$ cat src/rtl/ddf_pkg.sv
// Shared types and width helpers for the theme controller.
package ddf_pkg;

  // User theme mode as presented on mode_i.
  typedef enum logic [1:0] {
    MODE_AUTO   = 2'd0,
    MODE_DARK   = 2'd1,
    MODE_LIGHT  = 2'd2,
    MODE_BYPASS = 2'd3
  } mode_t;

  // Frame tracker: SYNC until the first vs edge, then ACTIVE.
  typedef enum logic {
    SYNC   = 1'b0,
    ACTIVE = 1'b1
  } tracker_state_t;

  localparam int DEF_HBLKS = 10;
  localparam int DEF_VBLKS = 10;

  // Bits needed to index 0..n-1, never less than one.
  function automatic int width_of(input int n);
    return (n > 1) ? $clog2(n) : 1;
  endfunction

  localparam int DEF_HT_W  = width_of(DEF_HBLKS);
  localparam int DEF_VT_W  = width_of(DEF_VBLKS);
  localparam int DEF_CNT_W = width_of(DEF_HBLKS * DEF_VBLKS + 1);

endpackage

$ cat src/rtl/theme_ctrl_blk_locator.sv
// Block locator: timing edge detection, pixel/block counters, geometry
// check and the frame-close strobe for theme_ctrl.
module blk_locator
  import ddf_pkg::*;
#(
  parameter int HBLKS = 10,
  parameter int VBLKS = 10,
  parameter int HRES  = 1920,
  parameter int VRES  = 1080,
  localparam int HT_W = width_of(HBLKS),
  localparam int VT_W = width_of(VBLKS)
) (
  input  logic            clk_i,
  input  logic            rst_i,
  input  logic            vin_vs_i,
  input  logic            vin_hs_i,
  input  logic            vin_de_i,
  output logic [HT_W-1:0] ht_cur_o,
  output logic [VT_W-1:0] vt_cur_o,
  output logic            origin_o,
  output logic            vs_rise_o,
  output logic            frame_close_o,
  output logic            frame_bad_o
);

  localparam int BW = HRES / HBLKS;
  localparam int BH = VRES / VBLKS;
  localparam int XW = width_of(HRES);
  localparam int YW = width_of(VRES);

  tracker_state_t  state_q, state_d;
  logic            vs_q, hs_q, de_q;
  logic [XW-1:0]   x_q, x_d, bx_q, bx_d;
  logic [HT_W-1:0] ht_q, ht_d, ht_cur_q, ht_cur_d;
  logic            hfull_q, hfull_d;
  logic [YW-1:0]   y_q, y_d, by_q, by_d;
  logic [VT_W-1:0] vt_q, vt_d, vt_cur_q, vt_cur_d;
  logic            vfull_q, vfull_d;
  logic            err_q, err_d;

  logic            vs_rise, hs_rise, de_fall;
  logic [XW-1:0]   x_base, bx_base;
  logic [HT_W-1:0] ht_base;
  logic            hfull_base;
  logic [YW-1:0]   y_base, by_base;
  logic [VT_W-1:0] vt_base;
  logic            vfull_base;

  // Edge strobes and the coordinates of the pixel on the inputs this cycle
  // (a sync edge in the same cycle clears them first).
  always_comb begin
    vs_rise    = vin_vs_i & ~vs_q;
    hs_rise    = vin_hs_i & ~hs_q;
    de_fall    = ~vin_de_i & de_q;
    x_base     = hs_rise ? '0 : x_q;
    bx_base    = hs_rise ? '0 : bx_q;
    ht_base    = hs_rise ? '0 : ht_q;
    hfull_base = hs_rise ? 1'b0 : hfull_q;
    y_base     = vs_rise ? '0 : y_q;
    by_base    = vs_rise ? '0 : by_q;
    vt_base    = vs_rise ? '0 : vt_q;
    vfull_base = vs_rise ? 1'b0 : vfull_q;
  end

  // Tracker FSM next state; frames are only closed once a full frame has started.
  always_comb begin
    // NOTE: every always_comb output gets a default first so no path leaves it unassigned (no latch).
    state_d       = state_q;
    frame_close_o = 1'b0;
    case (state_q)
      SYNC:   if (vs_rise) state_d = ACTIVE;
      ACTIVE: if (vs_rise) frame_close_o = 1'b1;
    endcase
  end

  // Pixel/line counters with saturation and the sticky per-frame geometry error.
  always_comb begin
    x_d     = x_base;
    bx_d    = bx_base;
    ht_d    = ht_base;
    hfull_d = hfull_base;
    y_d     = y_base;
    by_d    = by_base;
    vt_d    = vt_base;
    vfull_d = vfull_base;
    err_d   = vs_rise ? 1'b0 : err_q;

    if (vin_de_i) begin
      // hfull marks that pixel HRES-1 was seen; any further pixel means a long line.
      if (hfull_base) err_d = 1'b1;
      if (x_base == XW'(HRES - 1)) hfull_d = 1'b1;
      else                         x_d     = x_base + 1'b1;
      if (bx_base == XW'(BW - 1)) begin
        bx_d = '0;
        if (ht_base != HT_W'(HBLKS - 1)) ht_d = ht_base + 1'b1;
      end else begin
        bx_d = bx_base + 1'b1;
      end
    end

    if (de_fall) begin
      // A line that ended before pixel HRES-1, or a line beyond VRES, is bad geometry.
      if (!hfull_q || vfull_base) err_d = 1'b1;
      if (y_base == YW'(VRES - 1)) vfull_d = 1'b1;
      else                         y_d     = y_base + 1'b1;
      if (by_base == YW'(BH - 1)) begin
        by_d = '0;
        if (vt_base != VT_W'(VBLKS - 1)) vt_d = vt_base + 1'b1;
      end else begin
        by_d = by_base + 1'b1;
      end
    end

    ht_cur_d = ht_base;
    vt_cur_d = vt_base;
  end

  // Block-origin sample and frame quality presented to the accumulator.
  always_comb begin
    origin_o    = vin_de_i & (bx_base == '0) & (by_base == '0);
    vs_rise_o   = vs_rise;
    frame_bad_o = err_q | ~vfull_q;
    ht_cur_o    = ht_cur_q;
    vt_cur_o    = vt_cur_q;
  end

  // State, delay and counter registers.
  always_ff @(posedge clk_i or posedge rst_i) begin
    // NOTE: sequential state uses non-blocking assignments so every flop samples pre-edge values.
    if (rst_i) begin
      state_q  <= SYNC;
      vs_q     <= 1'b0;
      hs_q     <= 1'b0;
      de_q     <= 1'b0;
      x_q      <= '0;
      bx_q     <= '0;
      ht_q     <= '0;
      hfull_q  <= 1'b0;
      y_q      <= '0;
      by_q     <= '0;
      vt_q     <= '0;
      vfull_q  <= 1'b0;
      err_q    <= 1'b0;
      ht_cur_q <= '0;
      vt_cur_q <= '0;
    end else begin
      state_q  <= state_d;
      vs_q     <= vin_vs_i;
      hs_q     <= vin_hs_i;
      de_q     <= vin_de_i;
      x_q      <= x_d;
      bx_q     <= bx_d;
      ht_q     <= ht_d;
      hfull_q  <= hfull_d;
      y_q      <= y_d;
      by_q     <= by_d;
      vt_q     <= vt_d;
      vfull_q  <= vfull_d;
      err_q    <= err_d;
      ht_cur_q <= ht_cur_d;
      vt_cur_q <= vt_cur_d;
    end
  end

endmodule

$ cat src/rtl/theme_ctrl.sv
// Theme controller: counts light blocks per frame and drives the smoother's
// dark->light / light->dark targets from that count and the user mode.
module theme_ctrl
  import ddf_pkg::*;
#(
  parameter int HBLKS = 10,
  parameter int VBLKS = 10,
  parameter int HRES  = 1920,
  parameter int VRES  = 1080,
  parameter int TH_HI = 60,
  parameter int TH_LO = 40,
  localparam int HT_W  = width_of(HBLKS),
  localparam int VT_W  = width_of(VBLKS),
  localparam int CNT_W = width_of(HBLKS * VBLKS + 1)
) (
  input  logic             clk_i,
  input  logic             rst_i,
  input  logic             vin_vs_i,
  input  logic             vin_hs_i,
  input  logic             vin_de_i,
  input  logic             blk_i,
  input  logic [1:0]       mode_i,
  output logic [HT_W-1:0]  ht_cur_o,
  output logic [VT_W-1:0]  vt_cur_o,
  output logic             dl_o,
  output logic             ld_o,
  output logic [CNT_W-1:0] light_cnt_o,
  output logic             frame_err_o
);

  logic             origin, vs_rise, frame_close, frame_bad;
  logic             sample;
  logic [CNT_W-1:0] cnt_q, cnt_d, light_cnt_q, light_cnt_d;
  logic             frame_err_q, frame_err_d;
  logic             dl_q, dl_d, ld_q, ld_d;

  blk_locator #(
    .HBLKS(HBLKS),
    .VBLKS(VBLKS),
    .HRES (HRES),
    .VRES (VRES)
  ) u_locator (
    .clk_i        (clk_i),
    .rst_i        (rst_i),
    .vin_vs_i     (vin_vs_i),
    .vin_hs_i     (vin_hs_i),
    .vin_de_i     (vin_de_i),
    .ht_cur_o     (ht_cur_o),
    .vt_cur_o     (vt_cur_o),
    .origin_o     (origin),
    .vs_rise_o    (vs_rise),
    .frame_close_o(frame_close),
    .frame_bad_o  (frame_bad)
  );

  // Running count (a sample on the vs edge starts the new frame) and the
  // frame-close statistics/theme decision.
  always_comb begin
    sample      = origin & blk_i;
    cnt_d       = vs_rise ? CNT_W'(sample) : cnt_q + CNT_W'(sample);
    light_cnt_d = light_cnt_q;
    frame_err_d = frame_err_q;
    dl_d        = dl_q;
    ld_d        = ld_q;
    if (frame_close) begin
      frame_err_d = frame_bad;
      if (!frame_bad) light_cnt_d = cnt_q;
      case (mode_t'(mode_i))
        MODE_DARK:   begin dl_d = 1'b0; ld_d = 1'b0; end
        MODE_LIGHT:  begin dl_d = 1'b1; ld_d = 1'b1; end
        MODE_BYPASS: begin dl_d = 1'b0; ld_d = 1'b1; end
        MODE_AUTO: begin
          // Between the thresholds (or on a bad frame) the previous theme holds.
          if (!frame_bad && cnt_q >= CNT_W'(TH_HI)) begin
            dl_d = 1'b0; ld_d = 1'b0;
          end else if (!frame_bad && cnt_q <= CNT_W'(TH_LO)) begin
            dl_d = 1'b0; ld_d = 1'b1;
          end
        end
      endcase
    end
  end

  // Accumulator and output registers.
  always_ff @(posedge clk_i or posedge rst_i) begin
    if (rst_i) begin
      cnt_q       <= '0;
      light_cnt_q <= '0;
      frame_err_q <= 1'b0;
      dl_q        <= 1'b0;
      ld_q        <= 1'b0;
    end else begin
      cnt_q       <= cnt_d;
      light_cnt_q <= light_cnt_d;
      frame_err_q <= frame_err_d;
      dl_q        <= dl_d;
      ld_q        <= ld_d;
    end
  end

  assign light_cnt_o = light_cnt_q;
  assign frame_err_o = frame_err_q;
  assign dl_o        = dl_q;
  assign ld_o        = ld_q;

endmodule

$ cat config.mk
export PLATFORM = ihp-sg13g2
export DESIGN_NAME = theme_ctrl
export DESIGN_NICKNAME = d
export VERILOG_FILES = /design/src/rtl/ddf_pkg.sv /design/src/rtl/theme_ctrl_blk_locator.sv /design/src/rtl/theme_ctrl.sv
export SDC_FILE = /design/constraint.sdc
export NUM_CORES = 1
export LEC_CHECK = 0
export BUFFER_PORTS_ARGS = -buffer_cell sg13g2_buf_1
export CAP_MARGIN = 20
export CORE_MARGIN = 20
export CORE_UTILIZATION = 30
export DETAILED_ROUTE_END_ITERATION = 8
export GPL_ROUTABILITY_DRIVEN = 0
export PLACE_DENSITY_LB_ADDON = 0.3
export SLEW_MARGIN = 40
export SYNTH_ARGS = -nofsm -noshare
export SYNTH_HDL_FRONTEND = slang
export SYNTH_HIERARCHICAL = 1
export SYNTH_SLANG_ARGS = --single-unit
$ cat constraint.sdc
create_clock -name clk_i -period 4 [get_ports clk_i]
set_input_delay 1.2 -clock clk_i [delete_from_list [all_inputs] [get_ports clk_i]]
set_output_delay 1.2 -clock clk_i [all_outputs]
set_load 0.02 [all_outputs]
# ---- Word-level counts from Yosys, hierarchy flattened
# Cells that the tools add are included.
# W data, S select, Z words.
dict set report op_classes {
  bitwise 12
  n_mux 41
  order_cmp 2
  n_reduce_logical 12
  addsub 7
  eq_ne 10
}
# cell count
set op_table {}
lappend op_table {{$mux W11} 12}
lappend op_table {{$add A11 B1 Y11 const B} 4}
lappend op_table {{$mux W4} 8}
lappend op_table {{$eq A11 B11 Y1 const B} 2}
lappend op_table {{$logic_not A11 Y1} 2}
lappend op_table {{$mux W1} 18}
lappend op_table {{$eq A11 B7 Y1 const B} 1}
lappend op_table {{$eq A11 B8 Y1 const B} 1}
lappend op_table {{$add A4 B1 Y4 const B} 2}
lappend op_table {{$ne A4 B4 Y1 const B} 2}
lappend op_table {{$add A7 B1 Y7} 1}
lappend op_table {{$ge A7 B6 Y1 const B} 1}
lappend op_table {{$le A7 B6 Y1 const B} 1}
lappend op_table {{$mux W7} 1}
lappend op_table {{$and A1 B1 Y1} 6}
lappend op_table {{$pmux W1 S3} 2}
lappend op_table {{$not A1 Y1} 5}
lappend op_table {{$eq A2 B2 Y1 const B} 2}
lappend op_table {{$reduce_and A2 Y1} 2}
lappend op_table {{$reduce_or A2 Y1} 2}
lappend op_table {{$ne A3 B3 Y1 const B} 1}
lappend op_table {{$eq A2 B1 Y1 const B} 1}
lappend op_table {{$logic_and A1 B1 Y1} 2}
lappend op_table {{$logic_not A1 Y1} 2}
lappend op_table {{3 further kinds} 3}
dict set report word_totals {
  wordCells 104
  inputBits 8
  register_bits 84
}

# ---- Depth between registers and ports, before layout
# Gate-level depths: netlist of the first run.
dict set report logic_depth {
  depth_word 9
  depth_mapped 9
}

# ---- Hierarchy
# The synthesis of the first run kept the hierarchy.
# module area_each_um2 instances cells_per_inst seq_area_each_um2
set by_module_without_submodules {}
lappend by_module_without_submodules {blk_locator 5936.6 1 339 3282.2}
lappend by_module_without_submodules {theme_ctrl 1404.3 1 70 832.8}

# ---- Worst setup path after synthesis of the first run
# OpenSTA, ideal clock, no wires.
dict set report synth_timing {
  path_type {input -> register}
  from {in vin_hs_i}
  to {reg cnt_q[5]}
  arrival_time_ps 2163
  stages 8
  t_required_ps 3876
  n_path_buf 1
  path_slack_ps 1713
  setup_time_ps 124
  cell_sequence {nand2b_1 > buf_1 > a22oi_1 > and2_1 > and4_2 > nand4_1 > xor2_1 > nor2_1}
}
dict set report synth_via {
  elab_chain_cells 8
}
# item line_no
set synth_rtl {}
lappend synth_rtl {{from (decl)} theme_ctrl.sv:19} ;# input logic vin_hs_i,
lappend synth_rtl {{$and A1 B1 Y1} theme_ctrl_blk_locator.sv:53} ;# hs_rise = vin_hs_i & ~hs_q;
lappend synth_rtl {{$mux W11} theme_ctrl_blk_locator.sv:56} ;# bx_base = hs_rise ? '0 : bx_q;
lappend synth_rtl {{$logic_not A11 Y1} theme_ctrl_blk_locator.sv:120} ;# origin_o = vin_de_i & (bx_base == '0) & (by_base == '0);
lappend synth_rtl {{$and A1 B1 Y1 (2 in a row)} theme_ctrl_blk_locator.sv:120}
lappend synth_rtl {{via origin} theme_ctrl.sv:31} ;# logic origin, vs_rise, frame_close, frame_bad;
lappend synth_rtl {{$and A1 B1 Y1} theme_ctrl.sv:59} ;# sample = origin & blk_i;
lappend synth_rtl {{$add A7 B1 Y7} theme_ctrl.sv:60} ;# cnt_d = vs_rise ? CNT_W'(sample) : cnt_q + CNT_W'(sample);
lappend synth_rtl {{$mux W7} theme_ctrl.sv:60}
lappend synth_rtl {{via cnt_d[5]} theme_ctrl.sv:33} ;# logic [CNT_W-1:0] cnt_q, cnt_d, light_cnt_q, light_cnt_d;
lappend synth_rtl {{to (signal assigned)} theme_ctrl.sv:93} ;# cnt_q <= cnt_d;
lappend synth_rtl {{to (decl)} theme_ctrl.sv:33}
# The timed path passes the listed nets, and every way through them passes these cells.
# A chain may end at the register's enable or synchronous reset.

# ---- Worst setup path in the final report of the first run
# Ends and elaborated chain as after synthesis.

==> flow_summary.ini, run 1 <==
[clocking]
clk_latency_ps = 290
cts_repair_resize_count = 0
cts_tree = built
cts_htree_levels = 4
path_clk_slew_ps = 30
cts_setup_buffers = 0
clockBufferDepth = 2
hold_buffers = 0
cts_made_buffers = 17
ctsRootBufferMaster = buf_8
cts.sinks = 84

[power_and_ir_drop]
netSwitchingPower_uw = 365
cell_internal_pwr_uw = 1860
ir_drop_mv = 3.24
total_power_uw = 2230
power_frac_seq_pct = 55.7
p_per_area_nw_per_um2 = 266
clkPwrFrac_pct = 39.1
combPwrFrac_pct = 5.2
swShare_pct = 16.4
leakage_uw = 0.988

[critical_path]
crit_chain = buf_1 > nand2b_1 > a22oi_1 > and2_1 > and4_2 > nand4_1 > xor2_1 > nor2_1
r2r_cells = 8
critical_path_arrival_ps = 2330
cp.required_ps = 4160
cpPeakStageDelay_ps = 240
crit_path_end_kind = flop
slowest_stage = and4_2
worst-setup-path-type = input port to flop
critPathLaunchType = input port
critPathMaxFanout = 8

[yosys]
syn_area_per_cell_um2 = 17.9
synth_top_area_share_pct = 56.1
synth-seq-cells = 84
ys.warnings.count = 4
ys_seq_area_share_pct = 56.1
synthCells = 409
ys.flop_type = dfrbpq_1
synth_top_area_cell = dfrbpq_1
syn_area_um2 = 7340
synth_cell_types = 32
synth.net_count = 417
ys_top_cells_by_area = dfrbpq_1 (56%), xnor2_1 (4.5%), nor2_1 (4.3%)

[floorplanning]
pin_count = 26
num_rows = 40
coreArea_um2 = 23600
start_util_pct = 31.1
die_area_um2 = 38600
die_h_um = 196
fp.dieW_um = 196
n_tap_cell = 0

[cells_and_area]
layout_commonest_cell = dfrbpq_1
multi_input_area_um2 = 2970
areaGrowthSynthToFinish_pct = 14.3
nets = 472
diodes = 0
layout_common_cells = dfrbpq_1 (84), buf_1 (50), nor2_1 (43)
drive_gt1_share_pct = 4.85
n_fill_cell = 1509
regArea_um2 = 4120

[route]
wire_per_inst_um = 23.5
drtIter0Drc = 144
wl_metal3_um = 5180
drcViolationCount = 0
num_vias = 3029
wl_metal4_um = 185
detail-route-antenna-nets = 0
drt-metal2-wl_um = 5800
wl_um = 11200
vias_per_cell = 6.39
first_pass_iters = 4

[timing]
final_max_slew_viol_count = 0
fmax_mhz = 462
period_needed_ps = 2160
drv_fanout = 1
skew_ps = 4.77
worstMarginPinSlew_ps = 401
setup_viol = 0
layout_setup_ws_ps = 1840
slew_headroom_pct = 84.0
final_hold_viol_count = 0
timing.final.crit_share_pct = 54.1
rsz0062_at_grt = false
setup_tns_ps = 0

[global_route]
grt.overflow.total = 0
antenna_found_initial = 0
grt_pass1_wl_um = 18600
gr-usage-all-layers_pct = 4.03
grt_max_degree = 17
grt_pass1_vias = 3080

[min_path]
hold_class = flop to flop
whs_path_depth = 1

[placement]
io_buffers = 25
hpwl_um = 8310
place_ws_ps = 1510

[outcome]
status = complete, but fails checks
violations = fanout limit

[job]
drv_cap = 0
## sequential cells by signal (all words and copies together), names as in the netlist, 7 cells and up
| name | flops |
|---|---|
| u_locator/bx_q | 11 |
| u_locator/by_q | 11 |
| u_locator/x_q | 11 |
| u_locator/y_q | 11 |
| cnt_q | 7 |
| light_cnt_o | 7 |
## per-layer routing
| layer | global-route usage, % | part of all wire [%] | vias up |
|---|---|---|---|
| Metal2 | 9.61 | 52 | 1381 |
| Metal4 | 0 | 1.7 | 0 |
| Metal1 | - | - | 1609 |
| Metal3 | 6.80 | 46 | 39 |
| Metal5 | 0 | 0 | - |
## logic make-up (layout without fill, tap and decap cells)
kind of cell | Yosys count | count (layout) | share of synthesized area (%)
AND/OR/NAND/NOR | 186 | 186 | 23.4
XOR/XNOR | 35 | 35 | 6.92
buffers and inverters | 37 | 102 | 3.46
flip-flops | 84 | 84 | 56.1
AO/OA/AOI/OAI | 53 | 53 | 6.75
multiplexers | 14 | 14 | 3.46
## cell usage after synthesis, types with 4 or more instances
master and n:
dfrbpq_1 84, nor2_1 43, nand2_1 30, o21ai_1 27, inv_1 23, xnor2_1 23, a21oi_1 20, nand4_1 19
nor3_1 18, nand3_1 15, mux2_1 14, and2_1 12, xor2_1 12, buf_1 10, nand2b_1 10, nor4_1 10
nor2b_1 7, a22oi_1 4, and3_1 4, or3_1 4
## power by group through the flow
stage / registers, uW / clock network, uW / logic (uW)
6_report: 1240 / 873 / 115
5_1_grt: 1250 / 922 / 129
4_1_cts: 1240 / 891 / 117
3_5_place_dp: 1250 / 0 / 116
3_3_place_gp: 1250 / 0 / 114
2_1_floorplan: 1250 / 0 / 86.3
## through the flow
stage,instance area (um^2),utilization (%),instances,hold WS [ps]
after global placement,7580,32.1,445,273
after global routing,8390,35.6,474,299
after floorplan,7340,-,409,262
final,8390,35.6,474,280
after detailed placement,7580,32.1,445,277
after CTS,8390,35.6,474,284
## critical path: cells and delay by family
kind | cells | cell delay (ps)
xor+xnor | 1 | 130
simple gates | 5 | 800
compound gates | 1 | 140
buf+inv | 1 | 70
## worst paths after layout
| kind | startpoint | endpoint | slack [ps] |
|---|---|---|---|
| setup / recovery | vin_hs_i | cnt_q[5] | 1840 |
| hold / removal | u_locator/state_q | u_locator/state_q | 280 |
| setup reg to reg | u_locator/by_q[5] | cnt_q[5] | 2400 |
| hold reg to reg | u_locator/state_q | u_locator/state_q | 280 |
| max in group asynchronous | rst_i | u_locator/x_q[2] | 1960 |
| min in group asynchronous | rst_i | light_cnt_o[4] | 1220 |
## layout make-up
| class | instances | area share (%) |
|---|---|---|
| inverter | 23 | 1.49 |
| timing repair buffer | 50 | 4.33 |
| clock buffer | 17 | 8.93 |
| clock inverter | 12 | 0.779 |
| sequential | 84 | 49.0 |
| multi-input combinational | 288 | 35.4 |
Note: power is estimated with default switching activity, not from simulation.
==> run 2: changes to the inputs <==
==> constraint.sdc (replaced) <==
create_clock -name clk_i -period 2 [get_ports clk_i]
set_input_delay 0.6 -clock clk_i [delete_from_list [all_inputs] [get_ports clk_i]]
set_output_delay 0.6 -clock clk_i [all_outputs]
set_load 0.02 [all_outputs]
==> run 2 against run 1 <==
  * Register-to-register slack got worse by 2000 ps
  * Clock skew barely moved
  * Global-route usage rose by 0.17 points
  * Sequential share of layout area fell by 0.47 points
  * First-iteration DRC count rose by 11%
  * Power rose by 100%
  * Die area did not move
  * Cell count rose by 1.9%
  * Largest cell class unchanged
  * The flow still finishes with violations (fanout limit)
  * Critical path type is now flop to flop
  * Largest power group unchanged
  * Combinational power rose by 110%
  * Via count fell by 1.5%
  * Setup slack got worse by 1400 ps
  * Worst hold slack improved by 2.4 ps
==> flow_summary.ini, run 2 (same netlist as run 1, synthesis figures left out) <==
[cells_and_area]
regArea_um2 = 4120
drive_gt1_share_pct = 4.97
final_cell_area_um2 = 8470
layout_common_cells = dfrbpq_1 (84), buf_1 (58), nor2_1 (43)
n_fill_cell = 1480
multi_input_area_um2 = 2970
diodes = 0
final_cells = 483
nets = 481
areaGrowthSynthToFinish_pct = 15.4
layout_commonest_cell = dfrbpq_1

[placement]
io_buffers = 25
hpwl_um = 8480
dp.cells = 454
place_area_um2 = 7660

[critical_path]
crit_path_end_kind = flop
cpPeakStageDelay_ps = 280
critical_path_arrival_ps = 1750
critPathMaxFanout = 6
r2r-end = cnt_q[5]
path_delay_family = simple AND/OR/NAND/NOR gates
slowest_stage = nor4_2
worst-setup-path-type = flop to flop
regToRegStartpoint = u_locator/bx_q[8]
r2r_cells = 8
crit_buf_inv = 0
rrSetupSlack_ps = 420
crit_chain = nor4_2 > nand3_1 > a22oi_1 > and2_1 > and4_2 > nand4_1 > xor2_1 > nor2_1
critPathLaunchType = flop
cp.required_ps = 2170

[clocking]
cts_setup_buffers = 0
hold_buffers = 0
cts_repair_resize_count = 0
ctsRootBufferMaster = buf_8
cts.sinks = 84
clockBufferDepth = 2
cts_tree = built
clk_latency_ps = 290
path_clk_slew_ps = 30
cts_htree_levels = 4
cts_made_buffers = 17

[floorplanning]
start_util_pct = 31.1
fp.dieW_um = 196
n_tap_cell = 0
coreArea_um2 = 23600
pin_count = 26
die_area_um2 = 38600
die_h_um = 196
num_rows = 40

[timing]
drv_fanout = 1
setup_viol = 0
slew_headroom_pct = 84.7
skew_ps = 4.49
period_needed_ps = 1580
fmax_mhz = 632
setup_tns_ps = 0
worstMarginPinSlew_ps = 384
final_hold_viol_count = 0
fin_hold_ws_ps = 282
final_max_slew_viol_count = 0
timing.final.crit_share_pct = 79.1
rsz0062_at_grt = false

[route]
vias_per_cell = 6.18
wire_per_inst_um = 24.0
first_pass_iters = 4
drcViolationCount = 0
detail-route-antenna-nets = 0
wl_um = 11600
drtIter0Drc = 160
num_vias = 2985

[outcome]
status = complete, but fails checks
violations = fanout limit

[job]
drv_cap = 0

[min_path]
hp-start = ld_o
whs_path_depth = 2
holdPathEnd = ld_o
hold_class = flop to flop

[power_and_ir_drop]
total_power_uw = 4480
p_per_area_nw_per_um2 = 529
ir_drop_mv = 8.96
leakage_uw = 0.991

[global_route]
gr-usage-all-layers_pct = 4.20
grt.overflow.total = 0
antenna_found_initial = 0
grt_max_degree = 17
grt_pass1_wl_um = 19200
grt_pass1_vias = 3126
run 2: final cells by class:
| type | instances | area share (%) |
|---|---|---|
| flip-flops and latches | 84 | 48.6 |
| repair buffers | 59 | 5.25 |
| multi-input cells | 288 | 35.1 |
| inverters | 23 | 1.48 |
| clock inverters | 12 | 0.771 |
| clock buffers | 17 | 8.85 |
run 2: per-layer routing:
| layer | vias to the layer above | global-route usage, % | wire length, um |
|---|---|---|---|
| Metal3 | 35 | 7.00 | 5350 |
| Metal1 | 1615 | - | - |
| Metal5 | - | 0 | 0 |
| Metal4 | 0 | 0.0343 | 121 |
| Metal2 | 1335 | 10.1 | 6140 |
run 2: report_power, final:
group / switching [uW] / internal, uW
clock network: 544 / 1210
logic: 127 / 108
registers: 75.8 / 2410
run 2: per-stage QoR:
stage	setup WS (ps)	util (%)
final	418	35.9
after global routing	285	35.9
after CTS	404	35.9
after detailed placement	241	32.5
after global placement	279	32.5
after floorplan	21.2	-
run 2: worst max-delay path by stage:
| stage | from | to | slack (ps) | cells past startpoint |
|---|---|---|---|---|
| detailed placement | vin_vs_i | light_cnt_o[0] | 240 | 7 |
| global placement | vin_vs_i | light_cnt_o[5] | 280 | 7 |
| finish | u_locator/bx_q[8] | cnt_q[5] | 420 | 8 |
| floorplan | rst_i | u_locator/bx_q[0] | 20 | 1 |
| global route | u_locator/by_q[5] | cnt_q[5] | 290 | 8 |
| CTS | u_locator/bx_q[8] | cnt_q[5] | 400 | 8 |
run 2: tightest hold or removal path, cell delays in order (launching register included):
cell	delay [ps]
dfrbpq_1	170
inv_1	30
a22oi_1	40
==> run 3: changes to the inputs <==
==> constraint.sdc (replaced) <==
create_clock -name clk_i -period 1.5 [get_ports clk_i]
set_input_delay 0.45 -clock clk_i [delete_from_list [all_inputs] [get_ports clk_i]]
set_output_delay 0.45 -clock clk_i [all_outputs]
set_load 0.02 [all_outputs]
==> run 3 against run 2 <==
  * Combinational power rose by 54%
  * The run still ends with fanout limit unresolved
  * Routed wire length increased by 2.7%
  * Die area is the same
  * Sequential power up 33%
  * Global-route usage grew 0.14 points
==> flow_summary.ini, run 3 (same netlist as run 1, synthesis figures left out) <==
[outcome]
status = complete, but fails checks
violations = fanout limit

[placement]
io_buffers = 25
hpwl_um = 9030
place_area_um2 = 7960
place_ws_ps = -37.1
dp.cells = 489

[route]
first_pass_iters = 4
drtIter0Drc = 141
num_vias = 3152
wire_per_inst_um = 22.8
detail-route-antenna-nets = 0
vias_per_cell = 6.03
wl_um = 11900
drcViolationCount = 0

[timing]
period_needed_ps = 1420
final_hold_viol_count = 0
skew_ps = 18.6
timing.final.crit_share_pct = 94.3
slew_headroom_pct = 91.0
rsz0062_at_grt = true
layout_setup_ws_ps = 84.8
setup_viol = 0
final_max_slew_viol_count = 0
fin_hold_ws_ps = 260
drv_fanout = 1
worstMarginPinSlew_ps = 225
fmax_mhz = 707

[cells_and_area]
layout_commonest_cell = buf_1
nets = 521
layout_common_cells = buf_1 (89), dfrbpq_1 (83), nor2_1 (43)
n_fill_cell = 1498
areaGrowthSynthToFinish_pct = 20.4
final_cells = 523
final_cell_area_um2 = 8840
diodes = 0
drive_gt1_share_pct = 7.46

[clocking]
cts_made_buffers = 17
hold_buffers = 0
cts.sinks = 84
path_clk_slew_ps = 30
clk_latency_ps = 300
ctsRootBufferMaster = buf_8
cts_tree = built
clockBufferDepth = 2
cts_htree_levels = 4

[critical_path]
cpPeakStageDelay_ps = 210
crit_buf_inv = 0
cp.required_ps = 1680
critPathLaunchType = flop
critical_path_arrival_ps = 1590
crit_chain = nor4_2 > nand4_1 > a22oi_1 > and2_2 > and4_2 > nand4_1 > xnor2_1 > nor2_1
crit_top_cell = nand4_1
path_delay_family = simple AND/OR/NAND/NOR gates
crit_path_end_kind = flop
critPathMaxFanout = 5
worst-setup-path-type = flop to flop
slowest_stage = and4_2

[floorplanning]
num_rows = 40
die_area_um2 = 38600
die_h_um = 196
n_tap_cell = 0
fp.dieW_um = 196
coreArea_um2 = 23600
start_util_pct = 31.1
pin_count = 26

[global_route]
grt_max_degree = 17
grt.overflow.total = 0
grt_pass1_vias = 3376
grt_pass1_wl_um = 19900
antenna_found_initial = 0
gr-usage-all-layers_pct = 4.34

[power_and_ir_drop]
p_per_area_nw_per_um2 = 680
total_power_uw = 6010
leakage_uw = 0.963
ir_drop_mv = 11.0

[min_path]
hold_class = input port to flop

[job]
drv_cap = 0
==> run 3: what timing repair did <==
item	CTS	global route
setup buffers	0	5
setup endpoints to repair	0	4
gates resized for setup	0	5
==> run 3: worst paths after layout <==
kind	startpoint	endpoint	slack (ps)	depth (start not counted)
worst max-delay path	u_locator/by_q[10]	cnt_q[6]	80	8
worst min-delay path	vin_vs_i	u_locator/vs_q	260	1
worst max register to register	u_locator/by_q[10]	cnt_q[6]	80	8
worst min register to register	light_cnt_o[6]	light_cnt_o[6]	280	2
max in group asynchronous	rst_i	u_locator/bx_q[7]	700	4
min in group asynchronous	rst_i	dl_o	420	2
==> run 3: area by class of cell <==
| cell class | count | area, um^2 | share of cell area (%) |
|---|---|---|---|
| Clock inverter | 12 | 65.3 | 0.739 |
| Sequential cell | 84 | 4120 | 46.6 |
| Inverter | 23 | 127 | 1.44 |
| Clock buffer | 17 | 749 | 8.48 |
| Multi-Input combinational cell | 288 | 3000 | 33.9 |
| Timing Repair Buffer | 99 | 786 | 8.89 |
==> run 3: per-layer routing <==
layer / routed length, um / vias up / global-route usage (%)
Metal1: - / 1707 / -
Metal2: 6450 / 1415 / 10.3
Metal3: 5340 / 26 / 7.23
Metal4: 139 / 4 / 0.160
Metal5: 2 / - / 0
==> run 3: through the flow <==
stage / util, % / setup TNS (ps)
final: 37.5 / 0
after global routing: 37.5 / -59.2
after CTS: 37.2 / 0
after detailed placement: 33.8 / -91.4
after global placement: 33.8 / -127
after floorplan: - / 0
==> run 3: power breakdown <==
| part | switching (uW) | internal, uW | total [uW] |
|---|---|---|---|
| sequential | 91.5 | 3220 | 3310 |
| clock | 716 | 1620 | 2340 |
| combinational | 193 | 171 | 364 |
| total | 1000 | 5010 | 6010 |
